[config.mk]
export PLATFORM = ihp-sg13g2
export DESIGN_NAME = blockram_rr_arbiter_flat
export DESIGN_NICKNAME = d
export VERILOG_FILES = /design/src/rtl/blockram_rr_arbiter_if.sv /design/src/rtl/blockram_rr_arbiter.sv /design/src/flat_wrapper.sv
export SDC_FILE = /design/constraint.sdc
export NUM_CORES = 1
export LEC_CHECK = 0
export ABC_AREA = 1
export BUFFER_PORTS_ARGS = -buffer_cell sg13g2_buf_2
export CORE_MARGIN = 20
export CORE_UTILIZATION = 29
export CTS_BUF_LIST = sg13g2_buf_2
export DETAILED_ROUTE_END_ITERATION = 7
export PLACE_DENSITY = 0.85
export SETUP_SLACK_MARGIN = 0.02
export SLEW_MARGIN = 40
export SYNTH_ARGS = -nofsm -noshare
export SYNTH_HDL_FRONTEND = slang
export SYNTH_SLANG_ARGS = --single-unit
[constraint.sdc]
create_clock -name clock -period 0.9 [get_ports clock]
set_input_delay 0.18 -clock clock [delete_from_list [all_inputs] [get_ports clock]]
set_output_delay 0.18 -clock clock [all_outputs]
set_load 0.02 [all_outputs]
[src/rtl/blockram_rr_arbiter_if.sv]
// Client-side bundle for the two-port block RAM arbiter.
// master = the client engines, slave = the arbiter.
interface blockram_rr_arbiter_if #(
    parameter int blockLength     = 32,
    parameter int addressBitWidth = 6
);
    logic                       req0;
    logic                       we0;
    logic [addressBitWidth-1:0] addr0;
    logic [blockLength-1:0]     wdata0;
    logic                       gnt0;
    logic                       rvalid0;
    logic [blockLength-1:0]     rdata0;

    logic                       req1;
    logic                       we1;
    logic [addressBitWidth-1:0] addr1;
    logic [blockLength-1:0]     wdata1;
    logic                       gnt1;
    logic                       rvalid1;
    logic [blockLength-1:0]     rdata1;

    modport master (
        output req0, we0, addr0, wdata0,
        output req1, we1, addr1, wdata1,
        input  gnt0, rvalid0, rdata0,
        input  gnt1, rvalid1, rdata1
    );

    modport slave (
        input  req0, we0, addr0, wdata0,
        input  req1, we1, addr1, wdata1,
        output gnt0, rvalid0, rdata0,
        output gnt1, rvalid1, rdata1
    );
endinterface

[src/rtl/blockram_rr_arbiter.sv]
// Round-robin sharing of one single-port sync-read block RAM between two clients.
// Define BLOCKRAM_CLEAR_ON_RESET_EN to sweep CLEAR_VALUE into every word after reset.
module blockram_rr_arbiter #(
    parameter int                     blockLength     = 32,
    parameter int                     memDepth        = 64,
    parameter int                     addressBitWidth = 6,
    parameter logic [blockLength-1:0] CLEAR_VALUE     = '0
) (
    input  logic                       clock,
    input  logic                       reset,
    blockram_rr_arbiter_if.slave       cl,
    output logic                       mem_we,
    output logic [addressBitWidth-1:0] mem_addr,
    output logic [blockLength-1:0]     mem_din,
    input  logic [blockLength-1:0]     mem_dout,
    output logic                       busy
);

    logic arb_en;
    logic gnt0, gnt1;
    logic ptr_q, ptr_d;          // 1 = port 1 has priority on a tie
    logic rvalid0_q, rvalid0_d;
    logic rvalid1_q, rvalid1_d;

`ifdef BLOCKRAM_CLEAR_ON_RESET_EN
    typedef enum logic {ST_CLEAR, ST_ARB} state_t;

    localparam logic [addressBitWidth-1:0] CLR_LAST = addressBitWidth'(memDepth - 1);

    state_t                     state_q, state_d;
    logic [addressBitWidth-1:0] clr_cnt_q, clr_cnt_d;

    always_ff @(posedge clock) begin
        if (reset) begin
            state_q   <= ST_CLEAR;
            clr_cnt_q <= '0;
        end else begin
            state_q   <= state_d;
            clr_cnt_q <= clr_cnt_d;
        end
    end

    always_comb begin
        state_d   = state_q;
        clr_cnt_d = clr_cnt_q;
        busy      = 1'b0;
        arb_en    = 1'b0;
        case (state_q)
            ST_CLEAR: begin
                busy = 1'b1;
                if (clr_cnt_q == CLR_LAST) begin
                    state_d   = ST_ARB;
                    clr_cnt_d = '0;
                end else begin
                    clr_cnt_d = clr_cnt_q + 1'b1;
                end
            end
            ST_ARB: arb_en = !reset;
            default: state_d = ST_CLEAR;
        endcase
    end
`else
    logic unused_clear_value;

    // No sweep: CLEAR_VALUE has no effect in this build.
    assign unused_clear_value = ^CLEAR_VALUE;
    assign busy               = 1'b0;
    assign arb_en             = !reset;
`endif

    // Tie goes to the port not granted last; a lone requester always wins.
    always_comb begin
        gnt0 = 1'b0;
        gnt1 = 1'b0;
        if (arb_en) begin
            if (cl.req0 && (!cl.req1 || !ptr_q)) gnt0 = 1'b1;
            else if (cl.req1)                    gnt1 = 1'b1;
        end
    end

    always_comb begin
        mem_we   = 1'b0;
        mem_addr = cl.addr0;
        mem_din  = cl.wdata0;
`ifdef BLOCKRAM_CLEAR_ON_RESET_EN
        if (busy) begin
            mem_we   = !reset;
            mem_addr = clr_cnt_q;
            mem_din  = CLEAR_VALUE;
        end
`endif
        if (gnt1) begin
            mem_we   = cl.we1;
            mem_addr = cl.addr1;
            mem_din  = cl.wdata1;
        end else if (gnt0) begin
            mem_we   = cl.we0;
            mem_addr = cl.addr0;
            mem_din  = cl.wdata0;
        end
    end

    always_comb begin
        ptr_d     = ptr_q;
        if (gnt0)      ptr_d = 1'b1;
        else if (gnt1) ptr_d = 1'b0;
        rvalid0_d = gnt0 && !cl.we0;
        rvalid1_d = gnt1 && !cl.we1;
    end

    always_ff @(posedge clock) begin
        if (reset) begin
            ptr_q     <= 1'b0;
            rvalid0_q <= 1'b0;
            rvalid1_q <= 1'b0;
        end else begin
            ptr_q     <= ptr_d;
            rvalid0_q <= rvalid0_d;
            rvalid1_q <= rvalid1_d;
        end
    end

    assign cl.gnt0    = gnt0;
    assign cl.gnt1    = gnt1;
    assign cl.rvalid0 = rvalid0_q;
    assign cl.rvalid1 = rvalid1_q;
    // RAM output is shared; each rvalid says whose data it is this cycle.
    assign cl.rdata0  = mem_dout;
    assign cl.rdata1  = mem_dout;

    a_onehot_gnt : assert property (@(posedge clock) !(gnt0 && gnt1));
    a_no_gnt_busy: assert property (@(posedge clock) busy |-> !(gnt0 || gnt1));
    a_rd_ret0    : assert property (@(posedge clock) disable iff (reset)
                                    (gnt0 && !cl.we0) |=> rvalid0_q);
    a_rd_ret1    : assert property (@(posedge clock) disable iff (reset)
                                    (gnt1 && !cl.we1) |=> rvalid1_q);
    a_addr_range : assert property (@(posedge clock)
                                    !mem_we || (int'(mem_addr) < memDepth));

endmodule

[src/flat_wrapper.sv]
// flat-port wrapper written by rule: the top's interface ports become plain ports
module blockram_rr_arbiter_flat 
#(
    parameter int                     blockLength     = 32,
    parameter int                     memDepth        = 64,
    parameter int                     addressBitWidth = 6,
    parameter logic [blockLength-1:0] CLEAR_VALUE     = '0
)
  (clock, reset, mem_we, mem_addr, mem_din, mem_dout, busy, cl_req0, cl_we0, cl_addr0, cl_wdata0, cl_req1, cl_we1, cl_addr1, cl_wdata1, cl_gnt0, cl_rvalid0, cl_rdata0, cl_gnt1, cl_rvalid1, cl_rdata1);
  blockram_rr_arbiter_if #(.blockLength(blockLength), .addressBitWidth(addressBitWidth)) cl_i ();
  input  logic clock;
  input  logic reset;
  output logic mem_we;
  output logic [addressBitWidth-1:0] mem_addr;
  output logic [blockLength-1:0] mem_din;
  input  logic [blockLength-1:0] mem_dout;
  output logic busy;
  input wire logic [$bits(cl_i.req0)-1:0] cl_req0;
  input wire logic [$bits(cl_i.we0)-1:0] cl_we0;
  input wire logic [$bits(cl_i.addr0)-1:0] cl_addr0;
  input wire logic [$bits(cl_i.wdata0)-1:0] cl_wdata0;
  input wire logic [$bits(cl_i.req1)-1:0] cl_req1;
  input wire logic [$bits(cl_i.we1)-1:0] cl_we1;
  input wire logic [$bits(cl_i.addr1)-1:0] cl_addr1;
  input wire logic [$bits(cl_i.wdata1)-1:0] cl_wdata1;
  output wire logic [$bits(cl_i.gnt0)-1:0] cl_gnt0;
  output wire logic [$bits(cl_i.rvalid0)-1:0] cl_rvalid0;
  output wire logic [$bits(cl_i.rdata0)-1:0] cl_rdata0;
  output wire logic [$bits(cl_i.gnt1)-1:0] cl_gnt1;
  output wire logic [$bits(cl_i.rvalid1)-1:0] cl_rvalid1;
  output wire logic [$bits(cl_i.rdata1)-1:0] cl_rdata1;
  assign cl_i.req0 = cl_req0;
  assign cl_i.we0 = cl_we0;
  assign cl_i.addr0 = cl_addr0;
  assign cl_i.wdata0 = cl_wdata0;
  assign cl_i.req1 = cl_req1;
  assign cl_i.we1 = cl_we1;
  assign cl_i.addr1 = cl_addr1;
  assign cl_i.wdata1 = cl_wdata1;
  assign cl_gnt0 = cl_i.gnt0;
  assign cl_rvalid0 = cl_i.rvalid0;
  assign cl_rdata0 = cl_i.rdata0;
  assign cl_gnt1 = cl_i.gnt1;
  assign cl_rvalid1 = cl_i.rvalid1;
  assign cl_rdata1 = cl_i.rdata1;
  blockram_rr_arbiter #(.blockLength(blockLength), .memDepth(memDepth), .addressBitWidth(addressBitWidth), .CLEAR_VALUE(CLEAR_VALUE)) u_core (.clock(clock), .reset(reset), .cl(cl_i), .mem_we(mem_we), .mem_addr(mem_addr), .mem_din(mem_din), .mem_dout(mem_dout), .busy(busy));
endmodule
==> impl_results.md, run 1 <==
- Worst setup EP type: primary output
- Io pins: around 220
- Avg Inst Size Synth: between 8 and 9 sq um
- Crit path required time: 0.72 ns
- Number of CTS-inserted buffers: 3
- Most frequent cells in the layout: buf_2, nand2_2, nand3_1
- Total power: 1120 uW
- Vias per std cell: between 5 and 6
- Layout area overhead: 101%
- N_taps: 0
- # port buffers: between 100 and 150
- Setup crit start kind: register
- Starting density of the core: around a third
- Vias in the first global route: between 1000 and 1500
- Worst slew pin tran: 0.151 ns
- Most common cell after layout, fill and taps aside: buf_2
- Core footprint: around 5600 sq um
- DP Worst Slack: -0.139 ns
- R2R Setup Slk: 0.07 ns
- Cell variety after synth: 14
- First-pass GRT wire length: approximately 10000 microns
- Synth Register Bits: 3
- Synthesized area: between 1500 and 2000 sq um
- Share of layout cells above drive strength 1: between 70 and 80%
- Combinational Power Share: a little under three quarters
- Post-Route WL: about 8200 microns
- Drt drc: 0
- Slew Viols, Final: 0
- Worst hold path class: input pin to register
- WP data arrival: between 0.8 and 0.9 ns
- Fmax: roughly 940 MHz
- Clock-pin slew on the worst setup and hold paths: ~0.040 ns
- Clk sinks: 3
- WL per Instance: 27.2 microns
- Total net switching power: 409 uW
- Max-cap violations: 0
- Total congestion overflow: 0
- Outcome: finished with violations
- Seq/Total Area, Yosys: under 10%
- # H-tree levels: 1
- Min Hold Slack: around 0.17 ns
- Top post-synthesis cells by area: nand2_1, buf_1, nand3_1
- Deepest clock path buffer count: 2
- Antenna Nets Post-Route: 0
- Clk Latency, worst-skew pair: approximately 0.14 ns
- Sequential Power Share: between 15 and 20%
- GRT Total Usage: under 10%
- Standard-cell rows: 19
- Die height: 118 microns
- Via count: 1515
- Critical path startpoint: u_core.ptr_q
- Worst Setup EP: mem_din[18]
- Gate Count Post-Synth: ~210
- Max-fanout violation count: 0
- Slew headroom: 94.0%
- TritonRoute pass-1 iters: 4
- Register-to-Register Path Depth: 7
- Crit share post-route: 118%
- Endpoints failing setup: 40
- Tmin final: around 1.1 ns
- GP Congestion: approximately 0.6
- Final Hold Vio Count: 0
- Simple-gate share of the synthesized area: 56.0%
- Final Worst Setup Slack: -0.165 ns
- R2R Path Start: u_core.ptr_q
- Design area: approximately 3600 sq um
- Clock Skew: 0.00329 ns
- Leading area contributor after synthesis: nand2_1
- Initial antenna violation count: 0
- LEAKAGE: roughly 0.17 uW
- Area share of xor/xnor cells in the synthesized design: 0%
- Die Wd: between 100 and 150 microns
- Internal power: between 700 and 800 uW
- Crit Path Max Fanout: 8
- Power Dens Cells: between 300 and 400 nW/um^2
- VDD IR max: approximately 2.2 mV
- Clock root cell: buf_2
- 1st-iter DRT viols: 74
- Final design utilization: around 64%
- Nets: roughly 420
- Worst setup path class: register to primary output
- Post-DP Area: 2670 sq um
- Mux cell area share after synthesis: 0%
- Compound-Gate Fraction of Synth Area: less than 1%
- Synth top area share: between 30% and 40%
- CTS tree: built
- Warnings from Yosys: 1
- Die Area: 14000 sq um
- RR Endpoint: u_core.cl.rvalid0
- Switching Share: between 30% and 40%
- Hpwl dp: roughly 6200 microns
- Unrepaired setup endpoints after global routing: true
- ANT cells: 0
- Clock Power Share: between 10% and 20%
- Failing checks: negative setup slack
- Largest net degree at the start of global routing: 9
- Largest family of logic cells by synthesized area: simple AND/OR/NAND/NOR gates
-- cell usage after synthesis --
master / instances
buf_1: 69
o21ai_1: 1
tielo: 1
nand2_2: 1
nor2b_2: 1
tiehi: 1
buf_2: 7
buf_8: 1
nand4_1: 1
inv_1: 4
nand2_1: 79
nor2_1: 3
dfrbpq_1: 3
nand3_1: 40
-- final cells by class --
cell class / count / area, sq um
inverter: 4 / 30.8
fill: 305 / 2020
clock inverter: 1 / 5.44
sequential: 3 / 149
timing repair buffer: 159 / 2110
multi-input combinational: 126 / 1220
clock buffer: 3 / 27.2
tie: 4 / 29.0
-- flip-flops by register name (all words and copies together) (netlist names) --
register           cells
u_core.ptr_q           1
u_core.cl.rvalid0      1
u_core.cl.rvalid1      1
-- routing by layer --
layer / part of all wire [%] / wire [microns] / global-route usage, % / up-vias
Metal1: - / - / - / 774
Metal2: 58 / 4760 / 18.4 / 676
Metal3: 39 / 3170 / 10.1 / 65
Metal4: 2.8 / 227 / 0.407 / 0
Metal5: 0 / 0 / 0 / -
-- worst max-delay path, stage by stage (launching register included) --
cell	delay [ns]
dfrbpq_2	0.20
inv_2	0.03
nand2_2	0.05
nand2_2	0.07
buf_2	0.11
buf_8	0.09
nand2_2	0.03
nand2_1	0.05
buf_2	0.11
-- power by group through the flow --
| stage | combinational [uW] | sequential (uW) | clock (uW) |
|---|---|---|---|
| floorplan | 376 | 193 | 0 |
| global placement | 530 | 191 | 0 |
| detailed placement | 538 | 191 | 0 |
| CTS | 669 | 191 | 120 |
| global route | 847 | 191 | 132 |
| finish | 804 | 191 | 127 |
-- what timing repair did --
item | in CTS | in global routing
hold buffers | 0 | 0
setup buffers | 6 | 1
resized for setup | 68 | 44
pin swaps | 2 | 1
endpoints found under the setup margin | 41 | 42
-- cell families (layout without fill, tap and decap cells) --
logic type,count (synthesis),in the layout
AND/OR/NAND/NOR,125,125
buffers and inverters,81,167
flip-flops,3,3
other,2,4
AO/OA/AOI/OAI,1,1
-- through the flow --
step	TNS (ns)	instances
2_1_floorplan	0	214
3_3_place_gp	-3.66	291
3_5_place_dp	-4.58	291
4_1_cts	-5.54	301
5_1_grt	-7.83	300
6_report	-5.79	300
-- how the worst min path moves through the flow --
| stage | startpoint | to | cells past startpoint |
|---|---|---|---|
| detailed placement | cl_we0 | u_core.cl.rvalid0 | 2 |
| floorplan | cl_we0 | u_core.cl.rvalid0 | 1 |
| global placement | cl_we0 | u_core.cl.rvalid0 | 2 |
| finish | cl_we0 | u_core.cl.rvalid0 | 2 |
| CTS | cl_we0 | u_core.cl.rvalid0 | 2 |
| global route | cl_we0 | u_core.cl.rvalid0 | 2 |
(Power assumes the default switching activity.)
==> inputs of run 2 (changes only) <==
RECOVER_POWER = 100   (was not set)
==> impl_results.md, run 2 (synthesized netlist as in run 1, its figures left out) <==
- # port buffers: around 120
- GRT Total Usage: approximately 7%
- R2R Setup Slk: roughly 0.07 ns
- Slew Viols, Final: 0
- Hold-fix buffers, CTS: 0
- Die height: 118 microns
- VDD IR max: between 2 and 2.5 mV
- Die Wd: between 100 and 150 microns
- Most frequent cells in the layout: buf_2, nand2_2, nand3_1
- LEAKAGE: roughly 0.17 uW
- Most common cell after layout, fill and taps aside: buf_2
- Worst setup path class: register to primary output
- Crit share post-route: 118%
- Clock-pin slew on the worst setup and hold paths: roughly 0.040 ns
- Layout area overhead: 101%
- Worst slew pin tran: approximately 0.15 ns
- Setup crit start kind: register
- Fmax: around 940 MHz
- 1st-iter DRT viols: 63
- R2R Path Start: u_core.ptr_q
- Starting density of the core: 31.7%
- Largest net degree at the start of global routing: 9
- Power Dens Cells: approximately 310 nW/um^2
- Outcome: finished with violations
- Crit Path Max Fanout: 8
- Die Area: 14000 sq um
- Standard-cell rows: 19
- Worst setup EP type: primary output
- Unrepaired setup endpoints after global routing: true
- Post-Route WL: around 8000 microns
- Vias in the first global route: 1376
- Register-to-Register Path Depth: 7
- Final Hold Vio Count: 0
- GP Congestion: around 0.59
- Via count: ~1500
- Clk sinks: 3
- Tmin final: 1.06 ns
- Min Hold Slack: 0.171 ns
- Io pins: 222
- WL per Instance: 27.2 microns
- Antenna Nets Post-Route: 0
- Worst hold path class: input pin to register
- Placed insts: 291
- Number of CTS-inserted buffers: 3
- RR Endpoint: u_core.cl.rvalid0
- Max-cap violations: 0
- N_taps: 0
- Final design utilization: between 60% and 70%
- Clk Latency, worst-skew pair: approximately 0.14 ns
- Share of layout cells above drive strength 1: between 70% and 80%
- TritonRoute pass-1 iters: 4
- Min-Delay Startpoint: cl_we0
- Failing checks: negative setup slack
- Total congestion overflow: 0
- Vias per std cell: 5.03
- Slew headroom: a little over nine tenths
- Setup TNS: -5.76 ns
- Endpoints failing setup: 40
- Core footprint: approximately 5600 sq um
- Clock root cell: buf_2
- Hold path endpoint: u_core.cl.rvalid0
- Drt drc: 0
- WP data arrival: between 0.8 and 0.9 ns
- CTS tree: built
- Max-fanout violation count: 0
- Nets: 415
- Deepest clock path buffer count: 2
- ANT cells: 0
- Fill count: between 300 and 400
- Post-DP Area: about 2700 sq um
- Design area: around 3600 sq um
- Hpwl dp: slightly above 6000 microns
- # H-tree levels: 1
- Crit path required time: a little over 0.7 ns
- Clock Skew: 0.00320 ns
- Initial antenna violation count: 0
- Hold Path Depth: 2
- Final Worst Setup Slack: -0.165 ns
- First-pass GRT wire length: between 10000 and 15000 microns
- Finished Layout Cells: 300
run 2: through the flow:
step / total power, uW / setup slack, ns
floorplan: 569 / 0.0508
global placement: 720 / -0.110
detailed placement: 729 / -0.139
CTS: 980 / -0.155
global route: 1170 / -0.215
finish: 1120 / -0.165
run 2: power by group:
group          switching (uW)  total [uW]  internal, uW
Clock                    57.4         126          68.7
Sequential               2.00         191           189
Combinational             349         803           454
Total                     408        1120           711
run 2: worst max-delay path: stages (launching register included):
cell	delay, ns
dfrbpq_2	0.20
inv_2	0.03
nand2_2	0.05
nand2_2	0.07
buf_2	0.11
buf_8	0.09
nand2_2	0.03
nand2_1	0.05
buf_2	0.11
run 2: repair_timing:
action | CTS | global route
setup buffers | 6 | 1
pin swaps | 2 | 1
endpoints found under the setup margin | 41 | 42
resized for setup | 68 | 44
run 2: routing by layer:
layer / vias to the layer above / wire length (microns) / track usage [%]
Metal5: - / 0 / 0
Metal4: 0 / 208 / 0.407
Metal3: 61 / 3160 / 10.1
Metal2: 675 / 4800 / 18.4
Metal1: 774 / - / -
run 2: cell type report:
| cell class | instances | area (sq um) | area share (%) |
|---|---|---|---|
| Sequential cell | 3 | 149 | 4.18 |
| Multi-Input combinational cell | 126 | 1220 | 34.1 |
| Inverter | 4 | 30.8 | 0.866 |
| Tie cell | 4 | 29.0 | 0.815 |
| Timing Repair Buffer | 159 | 2100 | 59.1 |
| Clock inverter | 1 | 5.44 | 0.153 |
| Clock buffer | 3 | 27.2 | 0.765 |
run 2: worst max-delay path by stage:
stage                 start           to  slack, ns  cells past startpoint
6_report       u_core.ptr_q  mem_din[18]      -0.16                      8
5_1_grt        u_core.ptr_q  mem_addr[3]      -0.21                      8
4_1_cts        u_core.ptr_q  mem_din[25]      -0.16                      8
3_5_place_dp        cl_req1  mem_din[30]      -0.14                      8
3_3_place_gp        cl_req1  mem_din[30]      -0.11                      8
2_1_floorplan  u_core.ptr_q  mem_din[21]       0.05                      6
